$ cat src/rtl/seq_generator.sv
`default_nettype none
// ============================================================================
//  Module   : seq_generator
//  Purpose  : Serial pattern generator. On start it sends up to MAXLEN bits
//             of a latched pattern, MSB-first (bit len-1 down to bit 0). The
//             pattern is repeated reps extra times, with gap idle cycles
//             between repetitions, and a one-cycle done pulse at the end.
//             All outputs are registered.
//  Ports    : clk      - clock, rising edge active
//             reset    - asynchronous active-high reset
//             start    - transmit request, sampled only in IDLE
//             pattern  - bits to send (bit len-1 goes out first)
//             len      - number of bits to send (clamped to MAXLEN)
//             reps     - extra repetitions (0 = send once)
//             gap      - idle cycles between repetitions
//             abort    - synchronous stop of an active transmission
//             x        - serial bit
//             x_valid  - x carries a pattern bit this cycle
//             busy     - transmission in progress (SEND or GAP)
//             done     - one-cycle completion pulse
//  Revision : 1.0 - initial release
// ============================================================================
module seq_generator #(
    parameter int MAXLEN = 16,
    parameter int CNTW   = 4
) (
    input  logic                      clk,
    input  logic                      reset,
    input  logic                      start,
    input  logic [MAXLEN-1:0]         pattern,
    input  logic [$clog2(MAXLEN):0]   len,
    input  logic [CNTW-1:0]           reps,
    input  logic [CNTW-1:0]           gap,
    input  logic                      abort,
    output logic                      x,
    output logic                      x_valid,
    output logic                      busy,
    output logic                      done
);

    localparam int c_LEN_W = $clog2(MAXLEN) + 1;
    localparam int c_IDX_W = (MAXLEN > 1) ? $clog2(MAXLEN) : 1;

    localparam logic [c_LEN_W-1:0] c_MAX_LEN = c_LEN_W'(MAXLEN);
    localparam logic [c_LEN_W-1:0] c_LEN_ONE = c_LEN_W'(1);
    localparam logic [c_LEN_W-1:0] c_LEN_ZERO = '0;
    localparam logic [c_IDX_W-1:0] c_IDX_ONE = c_IDX_W'(1);
    localparam logic [c_IDX_W-1:0] c_IDX_ZERO = '0;
    localparam logic [CNTW-1:0]    c_CNT_ONE = CNTW'(1);
    localparam logic [CNTW-1:0]    c_CNT_ZERO = '0;

    localparam logic [1:0] c_IDLE = 2'd0;
    localparam logic [1:0] c_SEND = 2'd1;
    localparam logic [1:0] c_GAP  = 2'd2;

    // State and latched transmission fields
    logic [1:0]          r_state;
    logic [MAXLEN-1:0]   r_pattern;
    logic [c_IDX_W-1:0]  r_first_idx;   // index of the first bit of each repetition
    logic [CNTW-1:0]     r_gap;
    logic [c_IDX_W-1:0]  r_bit_idx;     // index of the bit currently on x
    logic [CNTW-1:0]     r_rep_cnt;     // repetitions still to send after this one
    logic [CNTW-1:0]     r_gap_cnt;     // gap cycles left including the current one
    logic                r_x;
    logic                r_x_valid;
    logic                r_busy;
    logic                r_done;

    // Next-state values
    logic [1:0]          w_state_nx;
    logic [MAXLEN-1:0]   w_pattern_nx;
    logic [c_IDX_W-1:0]  w_first_idx_nx;
    logic [CNTW-1:0]     w_gap_nx;
    logic [c_IDX_W-1:0]  w_bit_idx_nx;
    logic [CNTW-1:0]     w_rep_cnt_nx;
    logic [CNTW-1:0]     w_gap_cnt_nx;
    logic                w_x_nx;
    logic                w_x_valid_nx;
    logic                w_busy_nx;
    logic                w_done_nx;

    // Length clamped to MAXLEN and the resulting first-bit index
    logic [c_LEN_W-1:0]  w_len_eff;
    logic [c_IDX_W-1:0]  w_in_first_idx;
    logic [c_IDX_W-1:0]  w_idx_dec;

    assign w_len_eff      = (len > c_MAX_LEN) ? c_MAX_LEN : len;
    assign w_in_first_idx = c_IDX_W'(w_len_eff - c_LEN_ONE);
    assign w_idx_dec      = r_bit_idx - c_IDX_ONE;

    always_ff @(posedge clk or posedge reset) begin
        if (reset) begin
            r_state     <= c_IDLE;
            r_pattern   <= '0;
            r_first_idx <= '0;
            r_gap       <= '0;
            r_bit_idx   <= '0;
            r_rep_cnt   <= '0;
            r_gap_cnt   <= '0;
            r_x         <= 1'b0;
            r_x_valid   <= 1'b0;
            r_busy      <= 1'b0;
            r_done      <= 1'b0;
        end else begin
            r_state     <= w_state_nx;
            r_pattern   <= w_pattern_nx;
            r_first_idx <= w_first_idx_nx;
            r_gap       <= w_gap_nx;
            r_bit_idx   <= w_bit_idx_nx;
            r_rep_cnt   <= w_rep_cnt_nx;
            r_gap_cnt   <= w_gap_cnt_nx;
            r_x         <= w_x_nx;
            r_x_valid   <= w_x_valid_nx;
            r_busy      <= w_busy_nx;
            r_done      <= w_done_nx;
        end
    end

    always_comb begin
        // Hold latched fields; outputs fall to their idle values unless driven
        w_state_nx     = r_state;
        w_pattern_nx   = r_pattern;
        w_first_idx_nx = r_first_idx;
        w_gap_nx       = r_gap;
        w_bit_idx_nx   = r_bit_idx;
        w_rep_cnt_nx   = r_rep_cnt;
        w_gap_cnt_nx   = r_gap_cnt;
        w_x_nx         = 1'b0;
        w_x_valid_nx   = 1'b0;
        w_busy_nx      = 1'b0;
        w_done_nx      = 1'b0;

        case (r_state)
            c_IDLE: begin
                // abort has priority over start, even while idle
                if (start && !abort) begin
                    w_pattern_nx   = pattern;
                    w_first_idx_nx = w_in_first_idx;
                    w_gap_nx       = gap;
                    w_rep_cnt_nx   = reps;
                    if (w_len_eff == c_LEN_ZERO) begin
                        // Nothing to send: report completion straight away
                        w_done_nx = 1'b1;
                    end else begin
                        w_state_nx   = c_SEND;
                        w_bit_idx_nx = w_in_first_idx;
                        w_x_nx       = pattern[w_in_first_idx];
                        w_x_valid_nx = 1'b1;
                        w_busy_nx    = 1'b1;
                    end
                end
            end

            c_SEND: begin
                if (abort) begin
                    w_state_nx = c_IDLE;
                end else if (r_bit_idx != c_IDX_ZERO) begin
                    w_bit_idx_nx = w_idx_dec;
                    w_x_nx       = r_pattern[w_idx_dec];
                    w_x_valid_nx = 1'b1;
                    w_busy_nx    = 1'b1;
                end else if (r_rep_cnt != c_CNT_ZERO) begin
                    w_rep_cnt_nx = r_rep_cnt - c_CNT_ONE;
                    w_busy_nx    = 1'b1;
                    if (r_gap != c_CNT_ZERO) begin
                        w_state_nx   = c_GAP;
                        w_gap_cnt_nx = r_gap;
                    end else begin
                        // Zero gap: next repetition starts without a bubble
                        w_bit_idx_nx = r_first_idx;
                        w_x_nx       = r_pattern[r_first_idx];
                        w_x_valid_nx = 1'b1;
                    end
                end else begin
                    w_state_nx = c_IDLE;
                    w_done_nx  = 1'b1;
                end
            end

            c_GAP: begin
                if (abort) begin
                    w_state_nx = c_IDLE;
                end else begin
                    w_busy_nx = 1'b1;
                    if (r_gap_cnt <= c_CNT_ONE) begin
                        w_state_nx   = c_SEND;
                        w_gap_cnt_nx = c_CNT_ZERO;
                        w_bit_idx_nx = r_first_idx;
                        w_x_nx       = r_pattern[r_first_idx];
                        w_x_valid_nx = 1'b1;
                    end else begin
                        w_gap_cnt_nx = r_gap_cnt - c_CNT_ONE;
                    end
                end
            end

            default: begin
                w_state_nx = c_IDLE;
            end
        endcase
    end

    assign x       = r_x;
    assign x_valid = r_x_valid;
    assign busy    = r_busy;
    assign done    = r_done;

endmodule
`default_nettype wire

$ cat config.mk
export PLATFORM = ihp-sg13g2
export DESIGN_NAME = seq_generator
export DESIGN_NICKNAME = d
export VERILOG_FILES = /design/src/rtl/seq_generator.sv
export SDC_FILE = /design/constraint.sdc
export NUM_CORES = 1
export LEC_CHECK = 0
export BUFFER_PORTS_ARGS = -buffer_cell sg13g2_buf_2
export CELL_PAD_IN_SITES_DETAIL_PLACEMENT = 0
export CELL_PAD_IN_SITES_GLOBAL_PLACEMENT = 1
export CORE_MARGIN = 20
export CORE_UTILIZATION = 47
export DETAILED_ROUTE_END_ITERATION = 8
export PLACE_DENSITY_LB_ADDON = 0.25
export SETUP_SLACK_MARGIN = 0.4
export SLEW_MARGIN = 0
export SYNTH_ARGS = -nofsm -noshare
export SYNTH_HDL_FRONTEND = slang
export SYNTH_SLANG_ARGS = --single-unit
$ cat constraint.sdc
create_clock -name clk -period 1.3 [get_ports clk]
set_input_delay 0 -clock clk [delete_from_list [all_inputs] [get_ports clk]]
set_output_delay 0 -clock clk [all_outputs]
set_load 0.02 [all_outputs]
Word-level counts from Yosys, hierarchy flattened
Cells that the tools add are included.
{"block": "word_totals", "latchBits": 0, "mem_count": 0, "output_inout_bits": 4, "wordCells": 116, "ff_bits": 42, "mem_bits_ro": 0, "mem_bits_rw": 0, "input_bits": 33}
{"block": "op_classes", "shift": 0, "div_mod_pow": 0, "reduce_logical": 15, "n_mul": 0, "addsub": 4, "n_eq_ne": 15, "n_lt_le_gt_ge": 5, "muxes": 66, "bitwise": 0}
{"operator": "4-bit 2-to-1 mux", "count": 18}
{"operator": "1-bit 2-to-1 mux", "count": 28}
{"operator": "2-bit 2-to-1 mux", "count": 8}
{"operator": "2-bit != test, second input constant", "count": 8}
{"operator": "4-bit one-hot mux with 2 select lines", "count": 2}
{"operator": "4-bit by 1-bit subtractor with 4-bit output, second input constant", "count": 4}
{"operator": "4-bit by 5-bit < comparator with 1-bit output, second input constant", "count": 3}
{"operator": "1-bit binary-select mux with 4-bit select", "count": 3}
{"operator": "3-bit != test, second input constant", "count": 4}
{"operator": "4-bit one-hot mux with 3 select lines", "count": 1}
{"operator": "4-bit nonzero test", "count": 3}
{"operator": "5-bit AND reduction", "count": 2}
{"operator": "1-bit one-hot mux with 3 select lines", "count": 3}
{"operator": "8-bit AND reduction", "count": 1}
{"operator": "2-bit one-hot mux with 3 select lines", "count": 1}
{"operator": "6-bit AND reduction", "count": 1}
{"operator": "5-bit > comparator, second input constant", "count": 1}
{"operator": "5-bit zero test", "count": 1}
{"operator": "5-bit 2-to-1 mux", "count": 1}
{"operator": "4-bit by 1-bit <= comparator with 1-bit output, second input constant", "count": 1}
{"operator": "4-bit != test, second input constant", "count": 1}
{"operator": "2-bit nonzero test", "count": 2}
{"operator": "3-bit nonzero test", "count": 1}
{"operator": "2-bit by 1-bit == test with 1-bit output, second input constant", "count": 1}
{"operator": "6 further kinds", "count": 6}

Longest topological paths before layout
Gate-level depths: netlist of the first run.
{"block": "depth", "ltp_word": 8, "depth_mapped": 8, "depth_no_buf": 6}

Worst setup path before layout of the first run
No wires, ideal clock.
{"block": "synth_path", "path_kind": "reg2reg", "startpoint": "register r_bit_idx[0]", "endpoint": "register r_gap_cnt[2]", "path_slack_ps": 152, "t_required_ps": 1178, "t_arrival_ps": 1026, "path_buffers": 1, "synth_period_minus_slack_ps": 1148, "path_stages_with_launch": 8, "setup_ps": 122, "path_cell_list": "dfrbpq_1 -> nor4_2 -> nor2b_2 -> nand3_1 -> a21o_1 -> buf_4 -> o21ai_1 -> o21ai_1"}
{"block": "synth_via", "elab_chain_len": 3}
{"item": "start: declaration", "line_no": "61", "rtl": "logic [c_IDX_W-1:0] r_bit_idx;"}
{"item": "start signal: assignment", "line_no": "109", "rtl": "r_bit_idx <= w_bit_idx_nx;"}
{"item": "4-bit nonzero test", "line_no": "157", "rtl": "end else if (r_bit_idx != c_IDX_ZERO) begin"}
{"item": "2-bit != test (no source line)"}
{"item": "6-bit AND reduction (no source line)"}
{"item": "end signal: assignment", "line_no": "111", "rtl": "r_gap_cnt <= w_gap_cnt_nx;"}
{"item": "end: declaration", "line_no": "63", "rtl": "logic [CNTW-1:0] r_gap_cnt;"}
No other way between the ends.
A chain may end at the register's enable or synchronous reset.

Worst setup path after layout of the first run
{"block": "layout_path", "startpoint": "register r_bit_idx[0]", "endpoint": "register r_gap_cnt[3]"}
Same word-level chain as after synthesis.

==> metrics.md, run 1 <==
| Metric | Value |
|---|---|
| Outcome | finished, final reports clean |
| Flops & latches, synth | 42 |
| RePlAce Congestion | 0.509 |
| Grt ovf | 0 |
| Final hold vios | 0 |
| # diodes | 0 |
| Die H | 140 um |
| Setup TNS | 0 ns |
| Metal3 wire len | 4.25 mm |
| Synth area leaders | dfrbpq_1 44%, mux2_1 14%, o21ai_1 5.8%, mux4_1 4.9%, nor2_1 3.4% |
| Final net count | 419 |
| Synth top area share | 44.0% |
| Seq/Total Area, Yosys | 44.0% |
| # rows | 25 |
| Fin area | 6160 um^2 |
| Syn avg cell area | 17.2 um^2 |
| Initial antenna violation count | 0 |
| Multi-input gate area | 2430 um^2 |
| Fillers | 481 |
| WS Path Type | reg2reg |
| # port buffers | 36 |
| Max Clock Skew | 0.00361 ns |
| Worst Hold Class | in2reg |
| Final setup fails | 0 |
| Worst Setup Start Kind | flop |
| Commonest non-fill, non-tap cell in the layout | buf_2 |
| Tap Cells | 0 |
| Slew Viols, Final | 0 |
| Worst skew pair latency | 0.23 ns |
| Via density per instance | 6.00 |
| Relative slew slack | 89.7% |
| Setup crit end kind | flop |
| Vias in the first global route | 2444 |
| Critical-path maximum fanout | 8 |
| Number of remaining DRC errors | 0 |
| Worst Path Required | 1.41 ns |
| Post-synthesis cell area | 4670 um^2 |
| Dpl cell area | 5160 um^2 |
| DRT Metal2 WL | 5.15 mm |
| Syn nets | 304 |
| XOR/XNOR share of the synthesized area | 0.621% |
| GR Layer Usage Metal4 | 0.192% |
| Largest net degree at the start of global routing | 9 |
| Most frequent cells in the layout | 44 x buf_2, 42 x buf_1, 36 x mux2_1, 34 x dfrbpq_1, 30 x o21ai_1 |
| Worst-Margin Slew | 0.259 ns |
| DR iter-0 viols | 152 |
| CTS sink cnt | 42 |
| CTS tree | done |
| CTS H-tree lvls | 3 |
| CTS Buffer Depth | 2 |
| Simple-Gate Fraction of Synth Area | 18.8% |
| Leakage | 245 nW |
| Critical Path AT | 1.28 ns |
| Total Wirelength | 9.77 mm |
| Share of post-route cells with drive strength above 1 | 22.8% |
| Max IR drop VDD | 4820 uV |
| Die area | 19500 um^2 |
| Area grow syn2layout | 31.8% |
| Pwr/cell area | 706 nW/um^2 |
| Die Wd | 140 um |
| YS warnings | 1 |
| DP HPWL | 6.99 mm |
| Sequential cell area | 2070 um^2 |
| DR vias | 2340 |
| Core ar. | 9390 um^2 |
| Largest family of logic cells by synthesized area | multiplexers |
| Avg WL per Cell | 25.1 um |
| First-pass GRT wire length | 15.3 mm |
| Fmax | 856 MHz |
| Most used routing layer in global routing | Metal2 |
| Post-DRT Antenna Nets | 0 |
| Period minus WS final | 1.17 ns |
| Mux cell area share after synthesis | 18.9% |
| Max Cap Viol | 0 |
| Num CTS Buffers | 9 |
| Clock Tree Root | buf_4 |
| GR Util All Layers | 6.90% |
| Routed length on Metal4 | 370 um |
| Fraction of the mapped netlist area in compound gates | 13.0% |
| Initial Util | 49.8% |
| Clock Pin Slew Worst Setup and Hold Paths | 0.05 ns |
| Unique cell type count in the Yosys netlist | 33 |
| Post-synthesis cell count | 271 |
| RSZ-0062 raised after global routing | true |
| Grt Metal2 use | 17.0% |
| Period Utilization, post-route | 89.9% |
| Max-fanout violation count | 0 |
| IO Count | 37 |
| TritonRoute pass-1 iters | 4 |
| Synth area leader | dfrbpq_1 |
| Metal3 Use GR | 11.2% |
## cell families (layout without fill, tap and decap cells)
kind of cell,count (synthesis),in the layout
xor gates and xnor gates,2,2
DFF,42,42
AOI/OAI and AO/OA,62,62
and+or+nand+nor,94,94
muxes,42,42
buffers and inverters,29,148
## power by group
group / internal, mW / total (mW) / switching [mW]
Sequential: 2.25 / 2.48 / 0.229
Combinational: 0.766 / 1.30 / 0.537
Clock: 0.268 / 0.570 / 0.301
Total: 3.28 / 4.35 / 1.07
## routing by layer
layer / share of wire (%) / vias to the layer above
Metal5: 0 / -
Metal1: - / 1242
Metal2: 53 / 1052
Metal3: 44 / 46
Metal4: 3.8 / 0
## worst paths after layout
kind                       slack (ns)  cells after the start                       end                startpoint
hold reg to reg                  0.31                      2  r_gap_cnt[3]$_DFFE_PP0P_  r_gap_cnt[3]$_DFFE_PP0P_
hold / removal                   0.02                      4  r_rep_cnt[1]$_DFFE_PP0P_                   reps[1]
min in group asynchronous        0.06                      2  r_pattern[6]$_DFFE_PP0P_                     reset
setup reg to reg                 0.13                      6  r_gap_cnt[3]$_DFFE_PP0P_  r_bit_idx[0]$_DFFE_PP0P_
setup / recovery                 0.13                      6  r_gap_cnt[3]$_DFFE_PP0P_  r_bit_idx[0]$_DFFE_PP0P_
max in group asynchronous        0.92                      3  r_bit_idx[1]$_DFFE_PP0P_                     reset
## critical path: stages (launching register included)
cell and delay, ns:
dfrbpq_2 0.20, nor4_2 0.18, nor2b_2 0.17, nand3_1 0.11
a21o_2 0.22, o21ai_1 0.13, o21ai_1 0.06
## flip-flops by register name (all words and copies together) (netlist names)
register,flops
busy,1
done,1
r_bit_idx,4
r_first_idx,4
r_gap,4
r_gap_cnt,4
r_pattern,16
r_rep_cnt,4
r_state,2
x,1
x_valid,1
## layout make-up
type | count | area share [%]
Clock buffer | 9 | 2.12
Sequential cell | 42 | 33.6
Clock inverter | 6 | 0.530
Timing Repair Buffer | 121 | 23.0
Multi-Input combinational cell | 200 | 39.5
Inverter | 12 | 1.21
## cells in the mapped netlist, drive strengths merged
cell and n:
and4 1, mux4 6, or2 4, nand2b 12
a21o 5, nor2b 8, mux2 36, and2 5
nand2 13, a221oi 2, nand4 2, xnor2 1
and3 1, buf 17, nand3b 3, nand3 5
or3 2, a21oi 18, a22oi 7, nor2 22
dfrbpq 42, or4 2, xor2 1, o21ai 30
inv 12, nor4 6, nor3 8
## metrics by stage
| step | setup WS [ns] | hold WS (ns) | util (%) | instances | total power [mW] |
|---|---|---|---|---|---|
| 5_1_grt | 0.0704 | 0.00918 | 65.6 | 390 | 4.56 |
| 2_1_floorplan | 0.169 | 0.0527 | - | 271 | 3.29 |
| 6_report | 0.132 | 0.0164 | 65.6 | 390 | 4.35 |
| 3_3_place_gp | 0.117 | 0.177 | 55.0 | 322 | 3.55 |
| 4_1_cts | 0.154 | 0.00325 | 64.1 | 382 | 4.27 |
| 3_5_place_dp | 0.102 | 0.181 | 55.0 | 322 | 3.57 |
## repair_timing
item,CTS,global route
resized for setup,19,13
pin swaps,9,10
hold endpoints to repair,24,0
endpoints found under the setup margin,39,42
setup buffers,22,8
hold buffers,23,0
Power figures use the tool's default switching activity.
==> run 2: changes to the inputs <==
--- a/config.mk
+++ b/config.mk
@@ -9,7 +9,7 @@
 export CELL_PAD_IN_SITES_DETAIL_PLACEMENT = 0
 export CELL_PAD_IN_SITES_GLOBAL_PLACEMENT = 1
 export CORE_MARGIN = 20
-export CORE_UTILIZATION = 47
+export CORE_UTILIZATION = 40
 export DETAILED_ROUTE_END_ITERATION = 8
 export PLACE_DENSITY_LB_ADDON = 0.25
 export SETUP_SLACK_MARGIN = 0.4
==> run 2 against run 1 <==
Against the previous run: fmax grew 1.3%; core utilization decreased by 10 points; non-clock buffer count down 6; first-iteration DRC count shrank 15%; critical path depth did not move; wire length down 2.6%; via count is 2.7% lower; critical path type unchanged; critical endpoint is now x$_DFF_PP0_.
==> metrics.md, run 2 (synthesis gave the netlist of run 1 again) <==
| Metric | Value |
|---|---|
| WS Path Type | reg2reg |
| Sw Ratio | 24.7% (+0.22 points) |
| Fmax | 867 MHz (+1.3%) |
| Avg WL per Cell | 24.8 um (-1.1%) |
| IO Count | 37 (unchanged) |
| WP buf/inv | 0 (unchanged) |
| # diodes | 0 (unchanged) |
| Period Utilization, post-route | 88.7% (-1.2 points) |
| CP max stage cell | dfrbpq_2 |
| Commonest non-fill, non-tap cell in the layout | buf_2 |
| Max reg flops | 16 (unchanged) |
| Clock Pin Slew Worst Setup and Hold Paths | 0.05 ns (about the same) |
| Area grow syn2layout | 29.9% |
| Number of remaining DRC errors | 0 (unchanged) |
| CTS H-tree lvls | 3 (unchanged) |
| Num CTS Buffers | 9 (unchanged) |
| Pwr/cell area | 714 nW/um^2 (+1.1%) |
| Critical R2R Capture | x$_DFF_PP0_ |
| Fin Hold WS | 0.0204 ns (+0.00393 ns) |
| Outcome | finished, final reports clean |
| Flop pwr share | 57.8% (+0.9 points) |
| Period minus WS final | 1.15 ns (-0.0153 ns) |
| Vias in the first global route | 2339 (-4.3%) |
| Final hold vios | 0 (unchanged) |
| Final setup margin | 0.147 ns (+0.0153 ns) |
| Max IR drop VDD | 7160 uV (+49%) |
| Largest net degree at the start of global routing | 9 (unchanged) |
| # port buffers | 36 (unchanged) |
| Clock Tree Root | buf_4 |
| Core ar. | 11000 um^2 (+17%) |
| Worst Path Required | 1.42 ns (about the same) |
| DR vias | 2276 (-2.7%) |
| Die H | 148 um (+6.0%) |
| RSZ-0062 raised after global routing | true |
| Die area | 21900 um^2 (+12%) |
| GR Util All Layers | 5.97% (-0.93 points) |
| CTS tree | done |
| Setup slack after placement | 0.0813 ns (-0.0204 ns) |
| Pint | 3.26 mW (-0.64%) |
| TritonRoute pass-1 iters | 4 (unchanged) |
| RePlAce Congestion | 0.518 (+1.7%) |
| Worst Hold Class | in2async |
| Most frequent cells in the layout | 45 x buf_2, 38 x buf_1, 36 x mux2_1, 31 x dfrbpq_1, 30 x o21ai_1 |
| Setup crit end kind | flop |
| CP most frequent cell | a22oi_1 |
| First-pass GRT wire length | 14.8 mm (-3.1%) |
| Die Wd | 148 um (+6.0%) |
| CTS Buffer Depth | 2 (unchanged) |
| R2R depth | 6 (unchanged) |
| Top delay family on crit path | compound AO/OA/AOI/OAI gates |
| CP peak stage delay | 0.27 ns (+0.05 ns) |
| Net Sw Power | 1.07 mW (+0.55%) |
| Worst skew pair latency | 0.23 ns (about the same) |
| Worst Setup Start Kind | flop |
| Final net count | 413 (-1.4%) |
| Relative slew slack | 90.7% (+1.1 points) |
| Initial antenna violation count | 0 (unchanged) |
| Critical-path maximum fanout | 7 (-1) |
| DP HPWL | 7.14 mm (+2.2%) |
| Combinational share of power | 29.1% (-0.9 points) |
| Leakage | 342 nW (+39%) |
| Critical-path cell list | mux4_1 > a22oi_1 > and3_1 > nand3b_1 > a22oi_1 > a21o_1 |
| Flop2flop setup slack | 0.15 ns (+0.02 ns) |
| DR iter-0 viols | 129 (-15%) |
| Initial Util | 42.6% (-7.2 points) |
| Slew Viols, Final | 0 (unchanged) |
| Worst-Margin Slew | 0.232 ns (-0.0270 ns) |
| Total Wirelength | 9.52 mm (-2.6%) |
| Max Cap Viol | 0 (unchanged) |
| Max Clock Skew | 0.00991 ns (+0.00630 ns) |
| Via density per instance | 5.93 (-1.2%) |
| Final setup fails | 0 (unchanged) |
| # rows | 27 (+8.0%) |
| CTS sink cnt | 42 (unchanged) |
| Grt ovf | 0 (unchanged) |
| Clock power share | 13.1% (about the same) |
| R2R Path Start | r_first_idx[0]$_DFFE_PP0P_ |
| Setup TNS | 0 ns (unchanged) |
| Critical Path AT | 1.27 ns (about the same) |
| Tap Cells | 0 (unchanged) |
| Max-fanout violation count | 0 (unchanged) |
| Biggest register | r_pattern |
| Share of post-route cells with drive strength above 1 | 24.0% (+1.1 points) |
| Post-DRT Antenna Nets | 0 (unchanged) |
## run 2: changes by cell type in the layout (fill, tap and decap cells not counted), moves of 2 or more
cell / change
dfrbpq_1: -3
dfrbpq_2: +3
nor3_1: -3
buf_1: -4
nor3_2: +3
buf_8: -2
## run 2: area by class of cell
cell class / instances / area, um^2
fillers: 632 / 4900
multi-input cells: 200 / 2450
flip-flops and latches: 42 / 2080
repair buffers: 115 / 1310
clock buffers: 9 / 131
inverters: 12 / 74.4
clock inverters: 6 / 32.7
## run 2: worst max path at each step
stage	startpoint	endpoint	cells past startpoint
6_report	r_first_idx[0]$_DFFE_PP0P_	x$_DFF_PP0_	6
5_1_grt	r_bit_idx[2]$_DFFE_PP0P_	x$_DFF_PP0_	7
4_1_cts	r_bit_idx[2]$_DFFE_PP0P_	x$_DFF_PP0_	6
3_5_place_dp	r_first_idx[0]$_DFFE_PP0P_	x$_DFF_PP0_	6
3_3_place_gp	r_first_idx[0]$_DFFE_PP0P_	x$_DFF_PP0_	6
2_1_floorplan	r_bit_idx[0]$_DFFE_PP0P_	r_gap_cnt[0]$_DFFE_PP0P_	7
## run 2: power groups by stage
stage                     logic [mW]  registers, mW  clock network, mW
after floorplan                0.874           2.42                  0
after global placement          1.03           2.52                  0
after detailed placement        1.05           2.51                  0
after CTS                       1.15           2.51              0.573
after global routing            1.37           2.55              0.621
final                           1.26           2.51              0.569
## run 2: routing by layer
metal   global-route usage (%)  up-vias  routed length, um  share of wire, %
Metal1                       -     1226                  -                 -
Metal2                    14.7     1003               4950                52
Metal3                    9.80       47               4340                46
Metal4                       0        0                227               2.4
Metal5                       0        -                  0                 0
## run 2: per-stage QoR
step | area (um^2) | power [mW] | utilization [%] | std cells
5_1_grt | 6070 | 4.54 | 55.3 | 384
2_1_floorplan | 4740 | 3.29 | - | 271
3_3_place_gp | 5100 | 3.55 | 46.5 | 322
4_1_cts | 5800 | 4.23 | 52.9 | 370
6_report | 6070 | 4.33 | 55.3 | 384
3_5_place_dp | 5100 | 3.56 | 46.5 | 322
## run 2: worst reg2reg max path, stage delays in order (launching register included)
cell and delay (ns):
dfrbpq_2 0.27, mux4_1 0.26, a22oi_1 0.09, and3_1 0.15, nand3b_1 0.08, a22oi_1 0.08
a21o_1 0.12
## run 2: what timing repair did
action | in CTS | in global routing
hold endpoints to repair | 24 | 0
endpoints found under the setup margin | 39 | 42
hold buffers | 23 | 0
setup buffers | 10 | 14
pin swaps | 5 | 11
resized for setup | 28 | 17
